`src/rtl/inner_prod_if.sv`:
```
// Stream/result bundle between the vector source, coefficient memory and inner_prod.
interface inner_prod_if #(
    parameter int pcw = 10
);
    logic                    start;
    logic signed [17:0]      x;
    logic signed [17:0]      k_out;
    logic        [pcw-1:0]   k_out_addr;
    logic                    run;
    logic signed [17:0]      result;
    logic                    result_valid;

    modport master (
        output start, x, k_out,
        input  k_out_addr, run, result, result_valid
    );

    modport slave (
        input  start, x, k_out,
        output k_out_addr, run, result, result_valid
    );
endinterface

```
`src/rtl/inner_prod.sv`:
```
// Dot product of a streamed vector x with coefficients k, shifted and saturated to 18 bits.
// Result strobes 4 cycles after the last element; no backpressure, start restarts at any time.
module inner_prod #(
    parameter int pcw   = 10,
    parameter int nlen  = 1024,
    parameter int shift = 17
) (
    input  logic          clk,
    input  logic          rst,
    inner_prod_if.slave   bus
);
    localparam int aw = 36 + pcw;
    localparam logic [pcw-1:0]       last_pc = pcw'(nlen - 1);
    localparam logic signed [aw-1:0] pos_max = aw'(131071);
    localparam logic signed [aw-1:0] neg_min = aw'(-131072);

    typedef enum logic {IDLE, RUN} state_t;

    state_t             state;
    logic [pcw-1:0]     pc;
    logic               run_q;

    logic signed [17:0] x_a;
    logic               vld_a, first_a, last_a;
    logic signed [35:0] prod;
    logic               vld_b, first_b, last_b;
    logic signed [aw-1:0] acc;
    logic               last_c;
    logic signed [aw-1:0] shifted;
    logic signed [17:0] sat;
    logic signed [17:0] result_q;
    logic               result_valid_q;

    assign bus.k_out_addr   = pc;
    assign bus.run          = run_q;
    assign bus.result       = result_q;
    assign bus.result_valid = result_valid_q;

    // start always wins, so a restart or a back-to-back vector begins at pc=0 next cycle
    always_ff @(posedge clk or posedge rst) begin
        if (rst) begin
            state <= IDLE;
            pc    <= '0;
            run_q <= 1'b0;
        end else if (bus.start) begin
            state <= RUN;
            pc    <= '0;
            run_q <= 1'b1;
        end else if (state == RUN) begin
            if (pc == last_pc) begin
                state <= IDLE;
                pc    <= '0;
                run_q <= 1'b0;
            end else begin
                pc    <= pc + 1'b1;
            end
        end
    end

    always_ff @(posedge clk or posedge rst) begin
        if (rst) begin
            x_a     <= '0;
            vld_a   <= 1'b0;
            first_a <= 1'b0;
            last_a  <= 1'b0;
            prod    <= '0;
            vld_b   <= 1'b0;
            first_b <= 1'b0;
            last_b  <= 1'b0;
            acc     <= '0;
            last_c  <= 1'b0;
        end else begin
            x_a     <= bus.x;
            vld_a   <= run_q;
            first_a <= run_q && (pc == '0);
            last_a  <= run_q && (pc == last_pc);

            // 36-bit product still holds (-2^17)*(-2^17) = 2^34
            prod    <= 36'(bus.k_out) * 36'(x_a);
            vld_b   <= vld_a;
            first_b <= first_a;
            last_b  <= last_a;

            if (vld_b)
                acc <= first_b ? aw'(prod) : acc + aw'(prod);
            last_c  <= vld_b && last_b;
        end
    end

    assign shifted = acc >>> shift;

    always_comb begin
        sat = shifted[17:0];
        if (shifted > pos_max)
            sat = 18'h1FFFF;
        else if (shifted < neg_min)
            sat = 18'h20000;
    end

    always_ff @(posedge clk or posedge rst) begin
        if (rst) begin
            result_q       <= '0;
            result_valid_q <= 1'b0;
        end else begin
            result_valid_q <= last_c;
            if (last_c)
                result_q <= sat;
        end
    end
endmodule
```
`src/flat_wrapper.sv`:
```
// flat-port wrapper written by rule: the top's interface ports become plain ports
module inner_prod_flat 
#(
    parameter int pcw   = 10,
    parameter int nlen  = 1024,
    parameter int shift = 17
)
  (clk, rst, bus_start, bus_x, bus_k_out, bus_k_out_addr, bus_run, bus_result, bus_result_valid);
  inner_prod_if #(.pcw(pcw)) bus_i ();
  input  logic clk;
  input  logic rst;
  input wire logic [$bits(bus_i.start)-1:0] bus_start;
  input wire logic [$bits(bus_i.x)-1:0] bus_x;
  input wire logic [$bits(bus_i.k_out)-1:0] bus_k_out;
  output wire logic [$bits(bus_i.k_out_addr)-1:0] bus_k_out_addr;
  output wire logic [$bits(bus_i.run)-1:0] bus_run;
  output wire logic [$bits(bus_i.result)-1:0] bus_result;
  output wire logic [$bits(bus_i.result_valid)-1:0] bus_result_valid;
  assign bus_i.start = bus_start;
  assign bus_i.x = bus_x;
  assign bus_i.k_out = bus_k_out;
  assign bus_k_out_addr = bus_i.k_out_addr;
  assign bus_run = bus_i.run;
  assign bus_result = bus_i.result;
  assign bus_result_valid = bus_i.result_valid;
  inner_prod #(.pcw(pcw), .nlen(nlen), .shift(shift)) u_core (.clk(clk), .rst(rst), .bus(bus_i));
endmodule
```
`config.mk`:
```
export PLATFORM = ihp-sg13g2
export DESIGN_NAME = inner_prod_flat
export DESIGN_NICKNAME = d
export VERILOG_FILES = /design/src/rtl/inner_prod_if.sv /design/src/rtl/inner_prod.sv /design/src/flat_wrapper.sv
export SDC_FILE = /design/constraint.sdc
export NUM_CORES = 1
export LEC_CHECK = 0
export BUFFER_PORTS_ARGS = -buffer_cell sg13g2_buf_1
export CAP_MARGIN = 20
export CORE_AREA = 18 18 405 408
export CTS_CLUSTER_DIAMETER = 100
export DETAILED_ROUTE_END_ITERATION = 6
export DIE_AREA = 0 0 423 426
export GPL_ROUTABILITY_DRIVEN = 0
export PLACE_DENSITY = 0.47
export SYNTH_ARGS = -nofsm -noshare
export SYNTH_HDL_FRONTEND = slang
export SYNTH_SLANG_ARGS = --single-unit
```
`constraint.sdc`:
```
create_clock -name clk -period 12.6 [get_ports clk]
set_clock_uncertainty 0.15 [all_clocks]
set_input_delay 1.26 -clock clk [delete_from_list [all_inputs] [get_ports clk]]
set_output_delay 1.26 -clock clk [all_outputs]
set_load 0.05 [all_outputs]
```
* Word level (Yosys, flattened, before mapping)
Index checks and enable logic that the tools add are counted.
Storage, ports and cells: output and inout bits 30, word-level logic and storage cells 40, bits in registers 138, bits of input ports 39
Cells by class: multiplexer cells 12, eq/ne operators 1, order comparisons 2, $mul 1, add/sub/neg operators 2, reductions and logical operators 7
Operators with widths (count):
- adder 46 x 36 -> 46 bit | 1
- 2-to-1 mux 46 bit | 1
- multiplier 18 x 18 -> 36 bit | 1
- 2-to-1 mux 18 bit | 2
- 2-to-1 mux 10 bit | 3
- greater-than comparator 29 x 18 -> 1 bit (second input constant) | 1
- < comparator 29 x 18 -> 1 bit (second input constant) | 1
- adder 10 x 1 -> 10 bit (second input constant) | 1
- == test 10 bit (second input constant) | 1
- logical NOT 10 bit | 1
- 2-to-1 mux 1 bit | 6
- nonzero test 2 bit | 2
- logical AND 1 bit | 3
- AND reduction 2 bit | 1

* Longest topological paths before layout
Gate-level depths: netlist (run 1).
depth in word-level cells 4, gate-level depth with buffers 38, depth with buffers taken out 26

* Worst setup path before layout (run 1)
Ideal clock, no wire load.
path type input -> register, start input port bus_k_out[4], end register u_core.prod[35], slack 7291 ps, data required time 12327 ps, library setup time 123 ps, buffers on the path 9, stages 35, arrival 5036 ps, path through buf_8 > buf_16 > nand4_1 > o21ai_1 > xnor2_1 > xnor2_1 > xor2_1 > xor2_1 > xnor2_1 > xor2_1 > buf_4 > mux2_1 > a221oi_1 > o21ai_1 > a221oi_1 > buf_2 > o21ai_1 > a221oi_1 > buf_4 > o21ai_1 > buf_4 > a21o_1 > a22oi_1 > buf_4 > o21ai_1 > a21oi_2 > o21ai_1 > buf_8 > o21ai_1 > nand4_1 > and3_2 > buf_8 > mux2_1 > nand3_1 > xnor2_1
Between the ends: cells in the longest elaborated chain, start to end 1
Ends and longest elaborated chain:
- from (decl) | line flat_wrapper.sv:14 | input wire logic [$bits(bus_i.k_out)-1:0] bus_k_out;
- multiplier 18 x 18 -> 36 bit | line inner_prod.sv:79 | prod <= 36'(bus.k_out) * 36'(x_a);
- to (signal assigned) | line inner_prod.sv:79
- to (decl) | line inner_prod.sv:25 | logic signed [35:0] prod;
Every way passes these cells. A chain may end at the register's enable or synchronous reset.

* Worst setup path after layout (run 1)
start input port bus_k_out[1], end register u_core.prod[35]
The elaborated chain is that of the path after synthesis.

==> results of run 1 <==
==> cell usage after synthesis (all sizes together) (40+ instances only) <==
cell | count | area [um^2]
inv | 156 | 849
nor3 | 57 | 517
nand2 | 597 | 4370
a221oi | 40 | 581
nand3 | 78 | 708
xor2 | 134 | 1950
a21oi | 241 | 2210
a21o | 85 | 1080
nor2b | 53 | 481
and2 | 85 | 771
or2 | 67 | 608
nor2 | 285 | 2090
xnor2 | 534 | 7750
dfrbpq | 138 | 6760
nand4 | 87 | 947
a22oi | 144 | 1560
nand2b | 88 | 798
buf | 414 | 4990
o21ai | 420 | 3810
mux2 | 44 | 798
==> per-layer routing <==
metal   vias up  part of all wire [%]  global-route usage, %
Metal5        -                 0.036                      0
Metal4        3                   1.3                      0
Metal3      224                    50                   12.2
Metal2    10534                    48                   13.8
Metal1    12643                     -                      -
==> cell type report <==
type                            instances  area [um^2]  share of cell area, %
Sequential cell                       138         6760                   15.3
Clock buffer                           49         2220                   5.02
Timing Repair Buffer                  322         2340                   5.28
Multi-Input combinational cell       3116        32000                   72.4
Inverter                              156          849                   1.92
Clock inverter                         10         54.4                  0.123
==> flip-flops by register name, summed over array words and instances, names as in the netlist <==
name	flops
u_core.acc	46
u_core.prod	36
u_core.bus.result	18
u_core.x_a	18
u_core.bus.k_out_addr	10
u_core.bus.result_valid	1
u_core.bus.run	1
u_core.first_a	1
u_core.first_b	1
u_core.last_a	1
u_core.last_b	1
u_core.last_c	1
u_core.state	1
u_core.vld_a	1
u_core.vld_b	1
==> power by group <==
part           internal [mW]  switching, mW
clock network          0.565          0.214
logic                   1.54           1.98
registers              0.909          0.115
total                   3.02           2.31
==> kinds of logic after synthesis <==
kind of cell              synth area share [%]
buffers and inverters                     13.1
AOI/OAI and AO/OA                         20.7
DFF                                       15.2
muxes                                     1.79
and+or+nand+nor                           27.5
xor gates and xnor gates                  21.7
==> final timing paths <==
path                                          from                          to  slack [ns]  cells after the start
max in group asynchronous                      rst     u_core.x_a[0]$_DFF_PP0_       10.05                      6
min in group asynchronous                      rst  u_core.acc[31]$_DFFE_PP0P_        1.19                      2
min reg2reg                u_core.last_a$_DFF_PP0_     u_core.last_b$_DFF_PP0_        0.04                      0
min                        u_core.last_a$_DFF_PP0_     u_core.last_b$_DFF_PP0_        0.04                      0
max reg2reg                u_core.x_a[3]$_DFF_PP0_   u_core.prod[35]$_DFF_PP0_        6.91                     29
max                                   bus_k_out[1]   u_core.prod[35]$_DFF_PP0_        6.26                     28
==> critical path: cells and delay by family <==
family / cells / cell delay [ns]
buf+inv: 4 / 0.78
xor+xnor: 4 / 0.80
mux: 2 / 0.38
simple gates: 5 / 0.66
compound gates: 13 / 2.48
==> through the flow <==
| stage | util (%) | setup slack (ns) | hold slack, ns |
|---|---|---|---|
| finish | 29.7 | 6.26 | 0.0414 |
| global route | 29.7 | 5.79 | 0.0608 |
| CTS | 29.7 | 6.23 | 0.0475 |
| detailed placement | 28.2 | 5.84 | 0.0358 |
| global placement | 28.2 | 5.99 | 0.0362 |
| floorplan | - | 7.29 | 0.0336 |
==> results by group, run 1 <==
Status
  • Status: finished, violations left
  • Failing checks: max-fanout violations

Layout
  • Post-route cell area: 44200 um^2
  • Most frequent cells in the layout: nand2_1, xnor2_1, o21ai_1
  • Share of cells above drive strength 1: 1.90%
  • Final net count: 3822
  • Commonest non-fill, non-tap cell in the layout: nand2_1
  • Cell Count, Final, Fillers Out: 3791
  • Fillers: 10424
  • Ant diodes: 0
  • Area delta synth->final: -0.838%

Detailed routing
  • Antenna viol nets, final: 0
  • 1st-iter DRT viols: 975
  • Metal2 WL: 44.3 mm
  • Detailed Route WL: 91.4 mm
  • DRC Markers: 0
  • Routed wire per std cell: 24.1 um
  • DR pass1 iterations: 4
  • Via/cell ratio: 6.17
  • Metal3 WL: 45.8 mm
  • Metal4 routed WL: 1.19 mm
  • Vias: 23404

Critical path
  • Largest stage delay, worst path: 0.40 ns
  • Worst EP arrival: 6.38 ns
  • Req. time, crit path: 12.64 ns
  • Crit path max fanout: 8
  • Crit Path Class: in -> reg
  • Crit end category: flip-flop
  • Slowest CP cell: a221oi_1
  • Most common cell on crit path: o21ai_1
  • CP startpoint kind: input port

Die
  • Row count: 102
  • Io pins: 69
  • Die H: 426 um
  • Initial Util: 30.0%
  • Core Area: 149000 um^2
  • Die Span X: 423 um
  • Tapcell Cnt: 0
  • DIE AREA: 180000 um^2

Timing
  • Final setup TNS: 0 ns
  • Max-fanout violation count: 1
  • Worst Tran Pin Value: 0.477 ns
  • Fin. Hold Viols: 0
  • Final Cycle Share: 50.3%
  • Tmin final: 6.34 ns
  • Fmax: 158 MHz
  • Fin. max-slew vios: 0
  • RSZ-0062 raised after global routing: false
  • Rel. slew slack: 81.0%
  • Finish-stage setup viols: 0

Global route
  • All-Layer GR Usage: 6.48%
  • First-pass GRT wire length: 143 mm
  • Antenna violations before repair: 0
  • Gr ovfl total: 0
  • Vias in the first global route: 23203
  • Largest net degree at the start of global routing: 17

Clocking
  • Postcts setup bufs: 0
  • Clock Root Buffer: buf_16
  • CTS HTree Levels: 5
  • CTS tree: done
  • CTS sink cnt: 138
  • Clk pin slew, worst setup/hold paths: 0.02 ns
  • CTS buffer count: 49
  • Resize count post-CTS: 0
  • Worst-skew pair later-pin latency: 0.31 ns
  • Clock Path Buffers: 3
  • Cts-stage hold buffer count: 0

Synthesis
  • Post-synth top flop: dfrbpq_1
  • Synth cell types: 36
  • Post-synthesis cell count: 3824
  • Sequential share of the synthesized area: 15.2%
  • YS warnings: 1
  • Post-Syn Area: 44600 um^2
  • #FFs+latches synth: 138
  • Synthesized net count: 3863
  • Mapped Avg Cell Area: 11.7 um^2

Placed design
  • Placed Cells: 3732
  • Placement Cell Area: 42000 um^2
  • Detailed Place HPWL: 75.8 mm
  • I/O Buffers: 68

Pwr
  • P per Cell Area: 121 nW/um^2
  • Worst VDD drop: 4.28 mV
  • Power Total: 5.34 mW
  • Leak: 6680 nW

Worst hold path
  • Hold crit path type: reg -> reg

Job
  • Max Cap Viol: 0
(Power assumes the default switching activity.)
==> inputs of run 2 (changes only) <==
--- a/config.mk
+++ b/config.mk
@@ -12,7 +12,7 @@
 export DETAILED_ROUTE_END_ITERATION = 6
 export DIE_AREA = 0 0 423 426
 export GPL_ROUTABILITY_DRIVEN = 0
-export PLACE_DENSITY = 0.47
+export PLACE_DENSITY = 0.49
 export SYNTH_ARGS = -nofsm -noshare
 export SYNTH_HDL_FRONTEND = slang
 export SYNTH_SLANG_ARGS = --single-unit
==> constraint.sdc (replaced) <==
create_clock -name clk -period 5.3 [get_ports clk]
set_clock_uncertainty 0.15 [all_clocks]
set_input_delay 0.53 -clock clk [delete_from_list [all_inputs] [get_ports clk]]
set_output_delay 0.53 -clock clk [all_outputs]
set_load 0.05 [all_outputs]
==> run 2 against run 1 <==
The run still ends with max-fanout violations unresolved. Worst hold slack gained 0.0021 ns. Count of clock-buffer cells in the layout stayed put. Sequential cell count stayed put. Clock power up 140%. Non-clock buffer count rose by 71. Largest power group unchanged. Cell area grew 1.6%. Setup slack lost 5.8 ns. First-iteration DRC count up 5.2%.
==> results by group, run 2 (synthesis gave the netlist of run 1 again) <==
Timing
  • Max-fanout violation count: 1
  • Fin. max-slew vios: 0
  • Rel. slew slack: 83.4%
  • Final worst slack: 0.456 ns
  • Tmin final: 4.84 ns
  • Final setup TNS: 0 ns
  • Fin. Hold Viols: 0
  • RSZ-0062 raised after global routing: false
  • Final Cycle Share: 91.4%
  • Finish-stage setup viols: 0
  • Worst Tran Pin Value: 0.416 ns
  • Fmax: 206 MHz

Global route
  • Vias in the first global route: 23813
  • Gr ovfl total: 0
  • All-Layer GR Usage: 6.50%
  • Largest net degree at the start of global routing: 17
  • Antenna violations before repair: 0
  • First-pass GRT wire length: 145 mm

Layout
  • Final net count: 3893
  • Multi-input logic area: 32000 um^2
  • Most frequent cells in the layout: nand2_1, xnor2_1, o21ai_1
  • Ant diodes: 0
  • Top Registers: u_core.acc: 46 flops, u_core.prod: 36 flops
  • Commonest non-fill, non-tap cell in the layout: nand2_1
  • Share of cells above drive strength 1: 2.67%
  • Area delta synth->final: 0.732%
  • Top reg by flops: u_core.acc
  • Register Area: 6760 um^2
  • Post-route cell area: 44900 um^2
  • Fillers: 10365
  • Final core utilization: 30.2%
  • Number of flip-flops in the largest register: 46

Critical path
  • Worst path top cell family by delay: compound AO/OA/AOI/OAI gates
  • Largest stage delay, worst path: 0.24 ns
  • Req. time, crit path: 5.36 ns
  • Worst EP arrival: 4.91 ns
  • Buffers and inverters on the worst path: 6
  • R2R depth: 30
  • R2R Setup Slk: 0.50 ns
  • Crit Reg-Reg Startpoint: u_core.x_a[4]$_DFF_PP0_
  • Slowest CP cell: a221oi_1
  • Crit end category: flip-flop
  • CP startpoint kind: input port
  • Crit path max fanout: 8
  • Most common cell on crit path: o21ai_1
  • R2r endpoint: u_core.prod[35]$_DFF_PP0_
  • Crit Path Class: in -> reg
  • Critical Path Stages: 32

Die
  • Tapcell Cnt: 0
  • Io pins: 69
  • Die H: 426 um
  • Die Span X: 423 um
  • Row count: 102
  • DIE AREA: 180000 um^2
  • Core Area: 149000 um^2
  • Initial Util: 30.0%

Detailed routing
  • Routed wire per std cell: 23.6 um
  • Vias: 23674
  • Antenna viol nets, final: 0
  • DR pass1 iterations: 5
  • Detailed Route WL: 91.1 mm
  • Via/cell ratio: 6.13
  • 1st-iter DRT viols: 1026
  • DRC Markers: 0

Placed design
  • Placement Cell Area: 42600 um^2
  • I/O Buffers: 68
  • Pre-CTS WS: -0.0562 ns
  • Detailed Place HPWL: 75.3 mm

Clocking
  • CTS HTree Levels: 5
  • CTS sink cnt: 138
  • CTS buffer count: 49
  • Clock Root Buffer: buf_16
  • Clock Path Buffers: 3
  • CTS tree: done
  • Worst-skew pair later-pin latency: 0.34 ns
  • Clk pin slew, worst setup/hold paths: 0.02 ns

Status
  • Failing checks: max-fanout violations
  • Status: finished, violations left

Worst hold path
  • Hold Path Origin: u_core.last_a$_DFF_PP0_
  • Hold path endpoint: u_core.last_b$_DFF_PP0_
  • WHS Path Cells: 0
  • Hold crit path type: reg -> reg

Pwr
  • Leak: 6660 nW
  • Worst VDD drop: 13.0 mV
  • P per Cell Area: 293 nW/um^2

Job
  • Max Cap Viol: 0
[run 2: layout make-up]
class | count | area share [%]
clock buffer | 49 | 4.95
clock inverter | 10 | 0.121
inverter | 156 | 1.89
multi-input combinational | 3116 | 71.3
sequential | 138 | 15.0
timing repair buffer | 393 | 6.74
[run 2: worst register-to-register path: cells and delay by family, from the launching register on]
kind            cells  stage delay [ns]
xor+xnor            8             1.31
buf+inv             5             0.85
mux                 1             0.14
compound gates     12             1.58
flops               1             0.27
simple gates        4             0.42
[run 2: worst max path at each step]
stage	startpoint	to	slack (ns)
6_report	bus_k_out[4]	u_core.prod[35]$_DFF_PP0_	0.46
5_1_grt	u_core.x_a[5]$_DFF_PP0_	u_core.prod[35]$_DFF_PP0_	0.06
4_1_cts	u_core.x_a[4]$_DFF_PP0_	u_core.prod[35]$_DFF_PP0_	0.14
3_5_place_dp	bus_k_out[12]	u_core.prod[35]$_DFF_PP0_	-0.06
3_3_place_gp	bus_k_out[7]	u_core.prod[35]$_DFF_PP0_	-0.02
2_1_floorplan	bus_k_out[4]	u_core.prod[35]$_DFF_PP0_	0.72
[run 2: layer usage]
metal | GRT usage, % | up-vias | routed length, um
Metal4 | 0 | 0 | 1200
Metal1 | - | 12782 | -
Metal3 | 12.0 | 221 | 44900
Metal5 | 0 | - | 0
Metal2 | 14.1 | 10671 | 45000
[run 2: per-stage QoR]
step | cells | total power, mW | hold slack [ns]
4_1_cts | 3856 | 13.3 | 0.0451
5_1_grt | 3862 | 14.5 | 0.0542
6_report | 3862 | 13.1 | 0.0435
3_5_place_dp | 3797 | 11.3 | 0.0342
2_1_floorplan | 3824 | 10.1 | 0.0336
3_3_place_gp | 3797 | 11.2 | 0.0364
[run 2: power by group]
part | switching, mW | total (mW) | internal (mW)
Combinational | 5.03 | 8.84 | 3.80
Clock | 0.526 | 1.88 | 1.35
Sequential | 0.272 | 2.43 | 2.16
[run 2: timing repair]
action / CTS / global route
gates resized for setup: 0 / 5
hold endpoints to repair: 0 / 3
hold buffers: 0 / 3
endpoints found under the setup margin: 0 / 3
setup buffers: 0 / 3
==> inputs of run 3 (changes only) <==
--- a/config.mk
+++ b/config.mk
@@ -12,7 +12,7 @@
 export DETAILED_ROUTE_END_ITERATION = 6
 export DIE_AREA = 0 0 423 426
 export GPL_ROUTABILITY_DRIVEN = 0
-export PLACE_DENSITY = 0.49
+export PLACE_DENSITY = 0.47
 export SYNTH_ARGS = -nofsm -noshare
 export SYNTH_HDL_FRONTEND = slang
 export SYNTH_SLANG_ARGS = --single-unit
==> constraint.sdc (replaced) <==
create_clock -name clk -period 4.55 [get_ports clk]
set_clock_uncertainty 0.15 [all_clocks]
set_input_delay 0.455 -clock clk [delete_from_list [all_inputs] [get_ports clk]]
set_output_delay 0.455 -clock clk [all_outputs]
set_load 0.05 [all_outputs]
==> run 3 against run 2 <==
The run still ends with max-fanout violations unresolved. Final cell count grew 22%. Setup slack worse by 0.28 ns. Critical path depth grew 2. Sequential power rose by 17%. Critical endpoint is now u_core.prod[31]$_DFF_PP0_. Worst hold slack improved by 0.0011 ns. Register-to-register slack got worse by 0.30 ns. Cell area is 17% higher. Critical path type unchanged.
==> results by group, run 3 (synthesis gave the netlist of run 1 again) <==
Clocking
  • Worst-skew pair later-pin latency: 0.32 ns
  • CTS HTree Levels: 5
  • Clock Path Buffers: 3
  • CTS sink cnt: 138
  • Clk pin slew, worst setup/hold paths: 0.02 ns
  • CTS buffer count: 49
  • CTS tree: done
  • Clock Root Buffer: buf_16

Critical path
  • R2R Setup Slk: 0.20 ns
  • Crit path max fanout: 7
  • R2R depth: 31
  • Crit end category: flip-flop
  • Worst Setup EP: u_core.prod[31]$_DFF_PP0_
  • CP startpoint kind: input port
  • Worst EP arrival: 4.40 ns
  • Slowest CP cell: a221oi_1
  • Req. time, crit path: 4.57 ns
  • Crit Reg-Reg Startpoint: u_core.x_a[3]$_DFF_PP0_
  • Largest stage delay, worst path: 0.22 ns
  • Most common cell on crit path: xnor2_1
  • R2r endpoint: u_core.prod[31]$_DFF_PP0_
  • Worst setup startpoint: bus_k_out[8]
  • Crit Path Class: in -> reg

Placed design
  • Pre-CTS WS: -0.301 ns
  • Placed Cells: 4576
  • I/O Buffers: 68
  • Detailed Place HPWL: 81.5 mm

Timing
  • Tmin final: 4.37 ns
  • Hold_ws: 0.0446 ns
  • RSZ-0062 raised after global routing: true
  • Fmax: 229 MHz
  • Final setup TNS: 0 ns
  • Worst Tran Pin Value: 0.394 ns
  • Fin. Hold Viols: 0
  • Rel. slew slack: 84.3%
  • Final Cycle Share: 96.1%
  • Final worst slack: 0.177 ns
  • Max-fanout violation count: 1
  • Fin. max-slew vios: 0
  • Finish-stage setup viols: 0

Job
  • Max Cap Viol: 0

Detailed routing
  • Routed wire per std cell: 20.7 um
  • Via/cell ratio: 5.55
  • Vias: 26118
  • Antenna viol nets, final: 0
  • DR pass1 iterations: 4
  • 1st-iter DRT viols: 1053
  • DRC Markers: 0
  • Detailed Route WL: 97.4 mm

Die
  • Die H: 426 um
  • Io pins: 69
  • Initial Util: 30.0%
  • Die Span X: 423 um
  • Row count: 102
  • Tapcell Cnt: 0
  • Core Area: 149000 um^2
  • DIE AREA: 180000 um^2

Layout
  • Commonest non-fill, non-tap cell in the layout: buf_1
  • Multi-input logic area: 32200 um^2
  • Area delta synth->final: 17.5%
  • Register Area: 6780 um^2
  • Share of cells above drive strength 1: 7.48%
  • Final core utilization: 35.2%
  • Final net count: 4734
  • Number of flip-flops in the largest register: 46
  • Top Registers: u_core.acc: 46 flops, u_core.prod: 36 flops
  • Most frequent cells in the layout: buf_1, nand2_1, xnor2_1
  • Top reg by flops: u_core.acc
  • Fillers: 10259
  • Cell Count, Final, Fillers Out: 4703
  • Ant diodes: 0

Global route
  • Antenna violations before repair: 0
  • All-Layer GR Usage: 6.90%
  • Largest net degree at the start of global routing: 17
  • Gr ovfl total: 0
  • First-pass GRT wire length: 155 mm
  • Vias in the first global route: 25915

Status
  • Failing checks: max-fanout violations
  • Status: finished, violations left

Pwr
  • P per Cell Area: 326 nW/um^2
  • Worst VDD drop: 17.6 mV
  • Leak: 6240 nW

Worst hold path
  • Hold crit path type: reg -> reg
[run 3: cell types whose count changed in the layout (fill, tap and decap cells not counted), sizes merged]
cell | before | now
buf | 439 | 1280
[run 3: layout make-up]
cell class	count	share of cell area (%)
sequential	138	12.9
multi-input combinational	3116	61.4
clock buffer	49	4.24
timing repair buffer	1234	19.7
clock inverter	10	0.104
inverter	156	1.62
[run 3: worst max-delay path: cells and delay by family]
family / cells / cell delay, ns
and+or+nand+nor: 8 / 0.92
AOI/OAI and AO/OA: 10 / 1.07
xor gates and xnor gates: 6 / 0.85
muxes: 1 / 0.17
buffers and inverters: 9 / 0.92
[run 3: worst min path at each step]
stage / end / startpoint / cells past startpoint / slack (ns)
2_1_floorplan: u_core.first_b$_DFF_PP0_ / u_core.first_a$_DFF_PP0_ / 0 / 0.03
3_5_place_dp: u_core.last_b$_DFF_PP0_ / u_core.last_a$_DFF_PP0_ / 0 / 0.04
3_3_place_gp: u_core.last_b$_DFF_PP0_ / u_core.last_a$_DFF_PP0_ / 0 / 0.04
4_1_cts: u_core.x_a[16]$_DFF_PP0_ / bus_x[16] / 1 / 0.03
6_report: u_core.last_b$_DFF_PP0_ / u_core.last_a$_DFF_PP0_ / 0 / 0.04
5_1_grt: u_core.x_a[12]$_DFF_PP0_ / bus_x[12] / 1 / 0.04
[run 3: metrics by stage]
stage,instance area (um^2),total power [mW]
after global placement,48900,14.7
after global routing,52400,18.9
final,52400,17.1
after CTS,51200,17.0
after detailed placement,48900,14.8
after floorplan,44600,11.7
[run 3: where the power goes]
part	internal (mW)	switching (mW)
Combinational	5.82	6.27
Clock	1.57	0.605
Sequential	2.52	0.323
Total	9.91	7.19
[run 3: repair_timing]
| item | CTS | global route |
|---|---|---|
| setup buffers | 2 | 65 |
| pin swaps | 3 | 153 |
| gates resized for setup | 2 | 165 |
| setup endpoints to repair | 1 | 5 |
| endpoints found under the hold margin | 0 | 3 |
| hold buffers | 0 | 3 |
[run 3: routing by layer]
layer / wire length (um) / global-route usage [%]
Metal3: 46100 / 12.4
Metal2: 50200 / 15.4
Metal5: 0 / 0
Metal4: 1060 / 0
